### src/rtl/ball_engine.sv
// Pong ball engine: serve sequencing, wall and paddle bounces, speed-up on hits,
// and one-clk score/hit events. Movement advances only on prescaler ticks.
module ball_engine #(
   parameter int SCREEN_W    = 640,
   parameter int SCREEN_H    = 480,
   parameter int BALL_HALF   = 5,
   parameter int PAD_HALF    = 20,
   parameter int LEFT_PAD_X  = 100,
   parameter int RIGHT_PAD_X = 540,
   parameter int TICK_DIV    = 131072,
   parameter int MAX_SPEED   = 4,
   parameter int SERVE_TICKS = 64
) (
   input  logic       clk,
   input  logic       reset_n,
   input  logic [9:0] left_paddle_pos,
   input  logic [9:0] right_paddle_pos,
   input  logic       serve,
   output logic [9:0] ball_x_pos,
   output logic [9:0] ball_y_pos,
   output logic       active,
   output logic [2:0] speed,
   output logic       hit_evt,
   output logic       left_score_evt,
   output logic       right_score_evt
);

   localparam int PW = (TICK_DIV > 1) ? $clog2(TICK_DIV) : 1;
   localparam int SW = $clog2(SERVE_TICKS + 1);

   localparam logic [9:0]         CX   = 10'(SCREEN_W / 2);
   localparam logic [9:0]         CY   = 10'(SCREEN_H / 2);
   localparam logic [10:0]        BH   = 11'(BALL_HALF);
   localparam logic [10:0]        W1   = 11'(SCREEN_W - 1);
   localparam logic [10:0]        H1   = 11'(SCREEN_H - 1);
   localparam logic [10:0]        RPX  = 11'(RIGHT_PAD_X);
   localparam logic [10:0]        LPX  = 11'(LEFT_PAD_X);
   localparam logic signed [10:0] NEAR = 11'(PAD_HALF + BALL_HALF);

   typedef enum logic [1:0] {S_IDLE, S_SERVE_WAIT, S_PLAY, S_SCORED} state_t;

   state_t          state_q, state_d;
   logic [PW-1:0]   presc_q, presc_d;
   logic [SW-1:0]   cnt_q, cnt_d;
   logic [9:0]      x_q, x_d, y_q, y_d;
   logic            dx_q, dx_d, dy_q, dy_d;   // 1 = right / down
   logic [2:0]      speed_q, speed_d;
   logic            hit_q, hit_d, ls_q, ls_d, rs_q, rs_d;

   logic            tick, miss, near_r, near_l;
   logic [10:0]     x11, y11, spd11, nx_r;
   logic signed [10:0] dr, dl;
   logic [9:0]      y_mv;
   logic            dy_mv;
   logic [2:0]      speed_up;

   always_comb begin
      tick     = (presc_q == PW'(TICK_DIV - 1));
      presc_d  = tick ? '0 : presc_q + 1'b1;
      x11      = {1'b0, x_q};
      y11      = {1'b0, y_q};
      spd11    = {8'd0, speed_q};
      nx_r     = x11 + spd11;
      // Signed distance so paddles near row 0 cannot underflow into a false miss.
      dr       = $signed(y11) - $signed({1'b0, right_paddle_pos});
      dl       = $signed(y11) - $signed({1'b0, left_paddle_pos});
      near_r   = (dr <= NEAR) && (dr >= -NEAR);
      near_l   = (dl <= NEAR) && (dl >= -NEAR);
      speed_up = (speed_q >= 3'(MAX_SPEED)) ? 3'(MAX_SPEED) : speed_q + 3'd1;

      y_mv  = y_q;
      dy_mv = dy_q;
      if (dy_q) begin
         if (y11 + 11'd1 + BH >= H1) begin
            y_mv  = 10'(H1 - BH);
            dy_mv = 1'b0;
         end else begin
            y_mv = y_q + 10'd1;
         end
      end else begin
         if (y11 < BH + 11'd1) begin
            y_mv  = 10'(BALL_HALF);
            dy_mv = 1'b1;
         end else begin
            y_mv = y_q - 10'd1;
         end
      end

      state_d = state_q;
      cnt_d   = cnt_q;
      x_d     = x_q;
      y_d     = y_q;
      dx_d    = dx_q;
      dy_d    = dy_q;
      speed_d = speed_q;
      hit_d   = 1'b0;
      ls_d    = 1'b0;
      rs_d    = 1'b0;
      miss    = 1'b0;

      case (state_q)
         S_IDLE: begin
            x_d = CX;
            y_d = CY;
            if (serve) begin
               state_d = S_SERVE_WAIT;
               cnt_d   = '0;
            end
         end
         S_SERVE_WAIT: begin
            if (tick) begin
               if (cnt_q == SW'(SERVE_TICKS - 1)) begin
                  state_d = S_PLAY;
                  speed_d = 3'd1;
                  dy_d    = 1'b1;
               end else begin
                  cnt_d = cnt_q + 1'b1;
               end
            end
         end
         S_PLAY: begin
            if (tick) begin
               // Paddle capture is edge-crossing only, so a ball already past a face is never re-captured.
               if (dx_q) begin
                  if ((x11 + BH < RPX) && (nx_r + BH >= RPX) && near_r) begin
                     x_d     = 10'(RPX - BH - 11'd1);
                     dx_d    = 1'b0;
                     speed_d = speed_up;
                     hit_d   = 1'b1;
                  end else if (nx_r + BH >= W1) begin
                     miss = 1'b1;
                     ls_d = 1'b1;
                  end else begin
                     x_d = x_q + {7'd0, speed_q};
                  end
               end else begin
                  if ((x11 > LPX + BH) && (x11 <= LPX + BH + spd11) && near_l) begin
                     x_d     = 10'(LPX + BH + 11'd1);
                     dx_d    = 1'b1;
                     speed_d = speed_up;
                     hit_d   = 1'b1;
                  end else if (x11 < spd11 + BH + 11'd1) begin
                     miss = 1'b1;
                     rs_d = 1'b1;
                  end else begin
                     x_d = x_q - {7'd0, speed_q};
                  end
               end
               if (miss) begin
                  state_d = S_SCORED;
               end else begin
                  y_d  = y_mv;
                  dy_d = dy_mv;
               end
            end
         end
         S_SCORED: begin
            x_d     = CX;
            y_d     = CY;
            speed_d = 3'd1;
            dx_d    = ~ls_q;
            dy_d    = 1'b1;
            state_d = S_IDLE;
         end
         default: state_d = S_IDLE;
      endcase
   end

   always_ff @(posedge clk or negedge reset_n) begin
      if (!reset_n) begin
         state_q <= S_IDLE;
         presc_q <= '0;
         cnt_q   <= '0;
         x_q     <= CX;
         y_q     <= CY;
         dx_q    <= 1'b1;
         dy_q    <= 1'b1;
         speed_q <= 3'd1;
         hit_q   <= 1'b0;
         ls_q    <= 1'b0;
         rs_q    <= 1'b0;
      end else begin
         state_q <= state_d;
         presc_q <= presc_d;
         cnt_q   <= cnt_d;
         x_q     <= x_d;
         y_q     <= y_d;
         dx_q    <= dx_d;
         dy_q    <= dy_d;
         speed_q <= speed_d;
         hit_q   <= hit_d;
         ls_q    <= ls_d;
         rs_q    <= rs_d;
      end
   end

   assign ball_x_pos      = x_q;
   assign ball_y_pos      = y_q;
   assign active          = (state_q == S_SERVE_WAIT) || (state_q == S_PLAY);
   assign speed           = speed_q;
   assign hit_evt         = hit_q;
   assign left_score_evt  = ls_q;
   assign right_score_evt = rs_q;

endmodule

### config.mk
export PLATFORM = asap7
export DESIGN_NAME = ball_engine
export DESIGN_NICKNAME = d
export VERILOG_FILES = /design/src/rtl/ball_engine.sv
export SDC_FILE = /design/constraint.sdc
export NUM_CORES = 1
export LEC_CHECK = 0
export BUFFER_PORTS_ARGS = -buffer_cell BUFx2_ASAP7_75t_R
export CAP_MARGIN = 40
export CORE_UTILIZATION = 50
export CORNER = TC
export CTS_BUF_LIST = BUFx4_ASAP7_75t_R BUFx8_ASAP7_75t_R
export DETAILED_ROUTE_END_ITERATION = 10
export GPL_ROUTABILITY_DRIVEN = 0
export PLACE_DENSITY_LB_ADDON = 0.3
export SETUP_SLACK_MARGIN = 50.0
export SYNTH_ARGS = -nofsm -noshare
export SYNTH_HDL_FRONTEND = slang
export SYNTH_SLANG_ARGS = --single-unit
export TNS_END_PERCENT = 30
### constraint.sdc
# times in ps, capacitances in fF
create_clock -name clk -period 1530 [get_ports clk]
set_clock_uncertainty 20 [all_clocks]
set_input_delay 229.5 -clock clk [delete_from_list [all_inputs] [get_ports clk]]
set_output_delay 229.5 -clock clk [all_outputs]
set_load 1 [all_outputs]
**Yosys cells after proc, flatten, opt, wreduce, memory -nomap -nowiden**

Cells that the tools add are included.

- Input bits: 23
- Register bits: 54
- Output and inout port bits: 27

- Reduce and logical (&&, ||, !) cells: 20
- Add/sub/neg operators: 17
- Bitwise logic cells: 1
- Equality and inequality tests: 16
- $lt $le $gt $ge: 13
- Mux-type cells: 62

Operators by type and width:

| cell | number |
|---|---|
| 10-bit two-way mux | 11 |
| 10-bit one-hot mux with 2 select lines | 2 |
| 1-bit two-way mux | 28 |
| 11-bit by 3-bit adder with 11-bit output (second input constant) | 2 |
| 11-bit by 10-bit greater-or-equal comparator with 1-bit output (second input constant) | 2 |
| 11-bit by 6-bit greater-or-equal comparator with 1-bit output (second input constant) | 2 |
| 11-bit by 6-bit <= comparator with 1-bit output (second input constant) | 2 |
| 10-bit by 10-bit subtractor with 11-bit output | 2 |
| 3-bit two-way mux | 7 |
| 7-bit two-way mux | 3 |
| 17-bit by 1-bit adder with 17-bit output (second input constant) | 1 |
| 17-bit == test (second input constant) | 1 |
| 17-bit two-way mux | 1 |
| 2-bit inequality test (second input constant) | 7 |
| 7-bit one-hot mux with 2 select lines | 1 |
| 10-bit by 1-bit adder with 11-bit output (second input constant) | 1 |
| 10-bit by 3-bit adder with 11-bit output | 1 |
| 10-bit by 3-bit adder with 11-bit output (second input constant) | 1 |
| 11-bit by 9-bit greater-or-equal comparator with 1-bit output (second input constant) | 1 |
| 11-bit by 10-bit < comparator with 1-bit output (second input constant) | 1 |
| 10-bit by 1-bit adder with 10-bit output (second input constant) | 1 |
| 10-bit by 3-bit adder with 10-bit output | 1 |
| 10-bit by 7-bit > comparator with 1-bit output (second input constant) | 1 |
| 10-bit by 8-bit <= comparator with 1-bit output | 1 |
| other kinds (32) | 48 |

**Depth between registers and ports, before layout**

Gate-level depths: netlist of the first run.

- Word-level depth: 12
- Depth in mapped cells: 12

**Worst setup path after synthesis of the first run**

No wires, ideal clock.

- Kind: input to register
- Start point: input port right_paddle_pos[0]
- End point: register speed_q[0], in the netlist speed[0]
- Arrival: 572.8 ps
- Slack: 914.3 ps
- Data required time: 1487.2 ps
- Stages on the path: 11
- Path buffers: 0
- Cells stage by stage: NAND2x1 FAx1 OAI22x1 OA211x2 AO21x1 XOR2x2 OR5x1 OR4x1 AND4x1 OA211x2 AOI21x1

- Cells in the longest elaborated chain, start to end: 6
- Elaborated cells on any way between the ends: 7
- Those cells by class: add/sub: 1; order compare: 2; eq/ne: 1; reduce/logical: 3

RTL lines:

| element | line | RTL |
|---|---|---|
| start, declared | 17 | `input logic [9:0] right_paddle_pos,` |
| 10-bit by 10-bit subtractor with 11-bit output (*) | 65 | `dr = $signed(y11) - $signed({1'b0, right_paddle_pos});` |
| 11-bit by 6-bit <= comparator with 1-bit output / 11-bit by 6-bit greater-or-equal comparator with 1-bit output (equally long branches) | 67 | `near_r = (dr <= NEAR) && (dr >= -NEAR);` |
| 1-bit logical AND (*) | 67 |  |
| 1-bit logical AND (*) | 125 | `if ((x11 + BH < RPX) && (nx_r + BH >= RPX) && near_r) begin` |
| 3-bit inequality test (no line) (*) | -- |  |
| 6-bit AND reduction (no line) (*) | -- |  |
| end signal, assigned | 190 | `speed_q <= speed_d;` |
| end, declared | 47 | `logic [2:0] speed_q, speed_d;` |

Mark *: on every way between the ends. The rest lies on a longest branch, timed or not.
A chain may end at the register's enable or synchronous reset.

**Final worst setup path of the first run**

Same ends and word-level chain as after synthesis.

==> results of run 1 <==
cell families after synthesis:
family / Yosys count
buffers and inverters: 94
other: 1
AOI/OAI and AO/OA: 177
DFF: 54
xor gates and xnor gates: 67
and+or+nand+nor: 207
adders and majority gates: 15
cell type report:
cell class | instances | share of cell area
tap | 92 | 0.0310
inverter | 52 | 0.0263
sequential | 54 | 0.237
multi-input combinational | 466 | 0.622
timing repair buffer | 51 | 0.0461
tie | 54 | 0.0273
clock buffer | 6 | 0.00793
clock inverter | 2 | 0.00236
where the power goes:
| part | internal (µW) | total (µW) | switching (µW) |
|---|---|---|---|
| registers | 26.2 | 26.7 | 0.532 |
| clock network | 9.01 | 23.0 | 14.0 |
| logic | 8.32 | 17.5 | 9.09 |
Yosys cell counts, drive strengths merged:
library cell / n
AO221: 4
OR2: 29
AO32: 13
TIEHI: 1
NOR2: 13
AOI211: 5
AO211: 4
OA31: 1
AND5: 4
AND3: 22
AO21: 40
AO22: 4
NAND3: 3
AND4: 11
AOI22: 6
BUF: 42
AND2: 28
NAND2: 27
DFFASRHQN: 54
NOR3: 3
FA: 7
OA22: 8
AOI21: 12
OR3: 35
INV: 52
MAJ: 8
OA21: 32
AO222: 1
OA211: 11
XNOR2: 38
OR5: 10
OR4: 22
XOR2: 29
OA222: 1
AOI221: 1
OAI21: 26
AO31: 2
OAI22: 6
state kept, by name, indices dropped and copies added (netlist names):
| signal | count |
|---|---|
| dx_q | 1 |
| hit_evt | 1 |
| ball_y_pos | 10 |
| state_q | 2 |
| right_score_evt | 1 |
| ball_x_pos | 10 |
| cnt_q | 7 |
| left_score_evt | 1 |
| presc_q | 17 |
| dy_q | 1 |
| speed | 3 |
final timing paths:
check,start,endpoint,slack (ps),cells after the start
worst max-delay path,right_paddle_pos[0],speed[0],931,12
worst min-delay path,presc_q[0],presc_q[0],41,0
worst max register to register,presc_q[0],ball_y_pos[5],945,8
worst min register to register,presc_q[0],presc_q[0],41,0
max in group asynchronous,reset_n,ball_y_pos[5],1238,3
min in group asynchronous,reset_n,ball_x_pos[2],161,2
worst max-delay path: cells and delay by family:
family	cells	cell delay (ps)
compound gates	5	144
simple gates	4	138
fa+ha+maj	1	56
xor+xnor	1	34
buf+inv	1	17
per-layer routing:
metal	vias up	GRT usage	part of all wire
M1	2263	-	-
M2	3298	0.200	0.36
M3	349	0.196	0.52
M4	64	0.0160	0.082
M5	2	0.0206	0.035
M6	0	0	0.0013
M7	-	0	0
stage by stage:
step / total power (µW) / hold slack (ps) / cell area, µm²
floorplan: 41.5 / 37.2 / 82.0
global placement: 44.4 / 38.8 / 85.2
detailed placement: 44.7 / 40.3 / 85.2
CTS: 67.3 / 41.5 / 86.1
global route: 69.3 / 42.6 / 86.4
finish: 67.2 / 41.0 / 86.4
==> qor.yml, run 1 <==
leakage_uw: 0.0733
clock_sinks: 54
grt_usage: 0.0895
placedCellCount: 768
clockBufferDepth: 2
ys_seq_area_frac: 0.257
drive_above_1_share: 0.368
hpwl_um: 1220
slew-limit-headroom: 0.342
mostFrequentLayoutCells: "DFFASRHQNx1, TIEHIx1, INVx1"
vias: 5976
area_growth_pct: 8.44
dieArea_um2: 214
period_share: 0.391
synth_top_area_cell: "DFFASRHQNx1"
die_w_um: 14.6
synth-compound-area-share: 0.264
arrival_ps: 621
fmax_mhz: 1670
antennaDiodeCount: 0
final-hold-violation-count: 0
ctsRootBufferMaster: "BUFx4"
grt_pass1_vias: 5592
syn_inst: 615
grt_max_degree: 55
insertion_delay_ps: 60
nets: 714
synth_area_um2: 79.7
dpl_worst_slack_ps: 867
grt_pass1_wl_um: 2560
first_iter_violations: 158
cts_tree: "built"
drt_first_pass_iters: 4
cpMaxStageDelayCell: "OR5x1"
final_core_util: 0.553
cap_violations: 0
cts_buffers: 5
die_h_um: 14.6
dr_wl_m3_um: 821
syn_avg_cell_area_um2: 0.130
clk_pin_slew_ps: 32
core.rowCount: 46
start_util: 0.510
stdcell_count: 777
cpMostUsedCell: "OA211x2"
wire_per_inst_um: 2.04
ir_drop_mv: 0.558
portBuffers: 49
grt_setup_unrepaired: "no"
worstPathRequired_ps: 1552
ys_ff_latch: 54
cp_cell_sequence: "BUFx2 > NAND2x1 > FAx1 > OAI22x1 > OA211x2 > AO21x1 > XOR2x2 > OR5x1 > OR4x1 > AND4x1 > OA211x2 > AOI21x1"
synth_comb_area_leader: "compound AO/OA/AOI/OAI gates"
end_kind: "register"
globalRoute.totalOverflow: 0
cts_hold_buffers: 0
path_class: "primary input to register"
netlist.area_leader.share: 0.257
cp_slowest_stage_delay_ps: 57
final.setup.worst_slack_ps: 931
holdCritPathClass: "register to register"
crit_path_start_kind: "primary input"
fillCellCount: 845
m4RoutedLength_um: 130
synth_cell_type_count: 41
yosysWarnings: 1
drt_wl_total_um: 1580
multi_input_area_um2: 53.7
cts_setup_buffers: 0
slew_viol_final: 0
ys_top_cells_by_area: "DFFASRHQNx1, XNOR2x2, XOR2x2"
setup_tns_ps: 0
viasPerCell: 7.69
status: "completed"
coreArea_um2: 156
synth_xor_area_frac: 0.135
io_pins: 50
setup_viol: 0
post_cts_resized: 0
final_antenna_net_count: 0
critPathMaxFanout: 4
seqCellArea_um2: 20.5
power_density_nw_per_um2: 777
synth-adder-area-share: 0.0311
worst_pin_slew_ps: 210
synthSimpleGateAreaFrac: 0.244
drt-m2-wl_um: 572
drc: 0
fin_crit_ps: 599
cts_max_level: 2
(Power assumes the default switching activity.)
==> inputs of run 2 (changes only) <==
--- a/config.mk
+++ b/config.mk
@@ -5,6 +5,7 @@
 export SDC_FILE = /design/constraint.sdc
 export NUM_CORES = 1
 export LEC_CHECK = 0
+export ABC_AREA = 1
 export BUFFER_PORTS_ARGS = -buffer_cell BUFx2_ASAP7_75t_R
 export CAP_MARGIN = 40
 export CORE_UTILIZATION = 50
==> constraint.sdc (replaced) <==
# times in ps, capacitances in fF
create_clock -name clk -period 620 [get_ports clk]
set_clock_uncertainty 20 [all_clocks]
set_input_delay 93 -clock clk [delete_from_list [all_inputs] [get_ports clk]]
set_output_delay 93 -clock clk [all_outputs]
set_load 1 [all_outputs]
==> qor.yml, run 2 <==
status: "completed"  # unchanged
wire_per_inst_um: 1.72  # was 2.04 µm
yosysWarnings: 1  # unchanged
ys_ff_latch: 54  # unchanged
ir_drop_mv: 0.820  # was 0.558 mV
fin_crit_ps: 525
crit_cells: 13  # was 12
postPlaceCellArea_um2: 92.3  # was 85.2 µm²
post_cts_resized: 0  # unchanged
synth_cell_type_count: 43  # was 41
ctsRootBufferMaster: "BUFx4"  # unchanged
cp_top_family: "simple AND/OR/NAND/NOR gates"  # was compound AO/OA/AOI/OAI gates
synth_common_cells: "INVx1, NAND2x1, NOR2x1"  # was DFFASRHQNx1, INVx1, AO21x1, BUFx2, XNOR2x2
holdCritPathClass: "primary input to async pin"  # was register to register
final_core_util: 0.550  # was 0.553
cts_hold_buffers: 0  # unchanged
power_density_nw_per_um2: 1560  # was 777 nW/µm²
syn_inst: 716  # was 615
ys_seq_area_frac: 0.238  # was 0.257
m4RoutedLength_um: 99  # was 130 µm
antennaDiodeCount: 0  # unchanged
ys_top_cells_by_area: "DFFASRHQNx1, XOR2x2, NAND2x1"  # was DFFASRHQNx1, XNOR2x2, XOR2x2
final.setup.worst_slack_ps: 95.0  # was 931 ps
drt-m2-wl_um: 593  # was 572 µm
die_w_um: 15.1  # was 14.6 µm
globalRoute.totalOverflow: 0  # unchanged
setup_viol: 0  # unchanged
grt_pass1_wl_um: 2600  # was 2560 µm
first_iter_violations: 118  # was 158
synth_flop_cell: "DFFASRHQNx1"  # unchanged
io_pins: 50  # unchanged
async_flop_share: 1.00  # unchanged
crit_path_start_kind: "register"  # was primary input
start_util: 0.507  # was 0.510
cpMaxStageDelayCell: "DFFASRHQNx1"  # was OR5x1
drt_wl_total_um: 1550  # was 1580 µm
dieArea_um2: 228  # was 214 µm²
layout_commonest_cell: "INVx1"
r2r_cells: 13  # was 8
clock_sinks: 54  # unchanged
top_usage_layer: "M2"  # unchanged
dr_wl_m3_um: 810  # was 821 µm
synth_area_um2: 85.8  # was 79.7 µm²
synth_top_area_cell: "DFFASRHQNx1"  # unchanged
cts_tree: "built"  # unchanged
nets: 834  # was 714
critPathBufInv: 2  # was 1
critPathMaxFanout: 23  # was 4
path_class: "register to register"  # was primary input to register
viasPerCell: 6.73  # was 7.69
insertion_delay_ps: 61  # was 60 ps
drt_first_pass_iters: 4  # unchanged
grt_usage: 0.0846  # was 0.0895
cpMostUsedCell: "AOI21x1"  # was OA211x2
grt_pass1_vias: 5769  # was 5592
grt_max_degree: 38  # was 55
fillCellCount: 899  # was 845
hpwl_um: 1270  # was 1220 µm
setup_tns_ps: 0  # unchanged
largest_reg_flops: 17  # unchanged
dpl_worst_slack_ps: 99.4  # was 867 ps
final-hold-violation-count: 0  # unchanged
period_share: 0.847
slew_viol_final: 0  # unchanged
m3_usage: 0.184  # was 0.196
leakage_uw: 0.0845  # was 0.0733 µW
slew-limit-headroom: 0.562  # was 0.342
m2_usage: 0.188  # was 0.200
cts_buffers: 5  # unchanged
cp_slowest_stage_delay_ps: 99  # was 57 ps
cp_cell_sequence: "XNOR2x1 > AND2x4 > NOR2x1 > AOI21x1 > AND2x4 > AOI21x1 > AO21x1 > INVx2 > NOR2x1 > OR3x2 > NAND2x2 > INVx2 > AOI21x1"  # was BUFx2 > NAND2x1 > FAx1 > OAI22x1 > OA211x2 > AO21x1 > XOR2x2 > OR5x1 > OR4x1 > AND4x1 > OA211x2 > AOI21x1
core.rowCount: 48  # was 46
r2r_slack_ps: 95  # was 945 ps
clk_pin_slew_ps: 31  # was 32 ps
netlist.area_leader.share: 0.238  # was 0.257
synth_most_common_cell: "INVx1"  # was DFFASRHQNx1
arrival_ps: 546  # was 621 ps
cts_max_level: 2  # unchanged
end_kind: "register"  # unchanged
clockBufferDepth: 2  # unchanged
cts_setup_buffers: 0  # unchanged
coreArea_um2: 169  # was 156 µm²
design_area_um2: 93.1  # was 86.4 µm²
mostFrequentLayoutCells: "INVx1, NAND2x1, NOR2x1"  # was DFFASRHQNx1, TIEHIx1, INVx1
portBuffers: 49  # unchanged
die_h_um: 15.1  # was 14.6 µm
syn_avg_cell_area_um2: 0.120  # was 0.130 µm²
vias: 6063  # was 5976
worst_pin_slew_ps: 140  # was 210 ps
m4_usage: 0.0151  # was 0.0160
largest_register: "presc_q"  # unchanged
drive_above_1_share: 0.276  # was 0.368
area_growth_pct: 8.43  # was 8.44%
hold_slack_ps: 14.9  # was 41.0 ps
cap_violations: 0  # unchanged
fmax_mhz: 1900
grt_setup_unrepaired: "no"  # unchanged
final_antenna_net_count: 0  # unchanged
drc: 0  # unchanged
worstPathRequired_ps: 641  # was 1552 ps
==> run 2: metrics by stage <==
stage,total power [µW],cells
floorplan,86.9,769
global placement,93.8,893
detailed placement,94.1,893
CTS,146,901
global route,150,901
finish,145,901
==> run 2: area by class of cell <==
type	instances	area (µm²)	share of cell area
multi-input combinational	527	57.7	0.620
clock buffer	6	0.612	0.00658
sequential	54	20.5	0.220
inverter	108	4.91	0.0528
tie	54	2.36	0.0254
timing repair buffer	54	4.01	0.0431
tap	96	2.80	0.0301
clock inverter	2	0.160	0.00172
==> run 2: where the power goes <==
group | internal, µW | leakage (µW) | switching (µW)
registers | 62.2 | 0.00839 | 0
clock network | 19.1 | 0.000895 | 33.7
logic | 10.8 | 0.0752 | 18.9
==> run 2: path summary, 6_finish.rpt <==
path	from	to
worst min register to register	presc_q[0]	presc_q[0]
worst min-delay path	reset_n	ball_x_pos[5]
worst max register to register	speed[2]	ball_y_pos[9]
max in group asynchronous	reset_n	speed[0]
worst max-delay path	speed[2]	ball_y_pos[9]
min in group clk	presc_q[0]	presc_q[0]
==> run 2: cells by family after synthesis <==
family                     after synthesis  synth area share
AOI/OAI and AO/OA                      170             0.218
other                                    1          0.000510
and+or+nand+nor                        282             0.312
DFF                                     54             0.238
xor gates and xnor gates                65             0.122
buffers and inverters                  134            0.0883
adders and majority gates               10            0.0212
==> run 2: routing by layer <==
metal	up-vias	part of all wire
M1	2391	-
M2	3345	0.38
M3	281	0.52
M4	46	0.064
M5	0	0.028
M6	0	0
M7	-	0
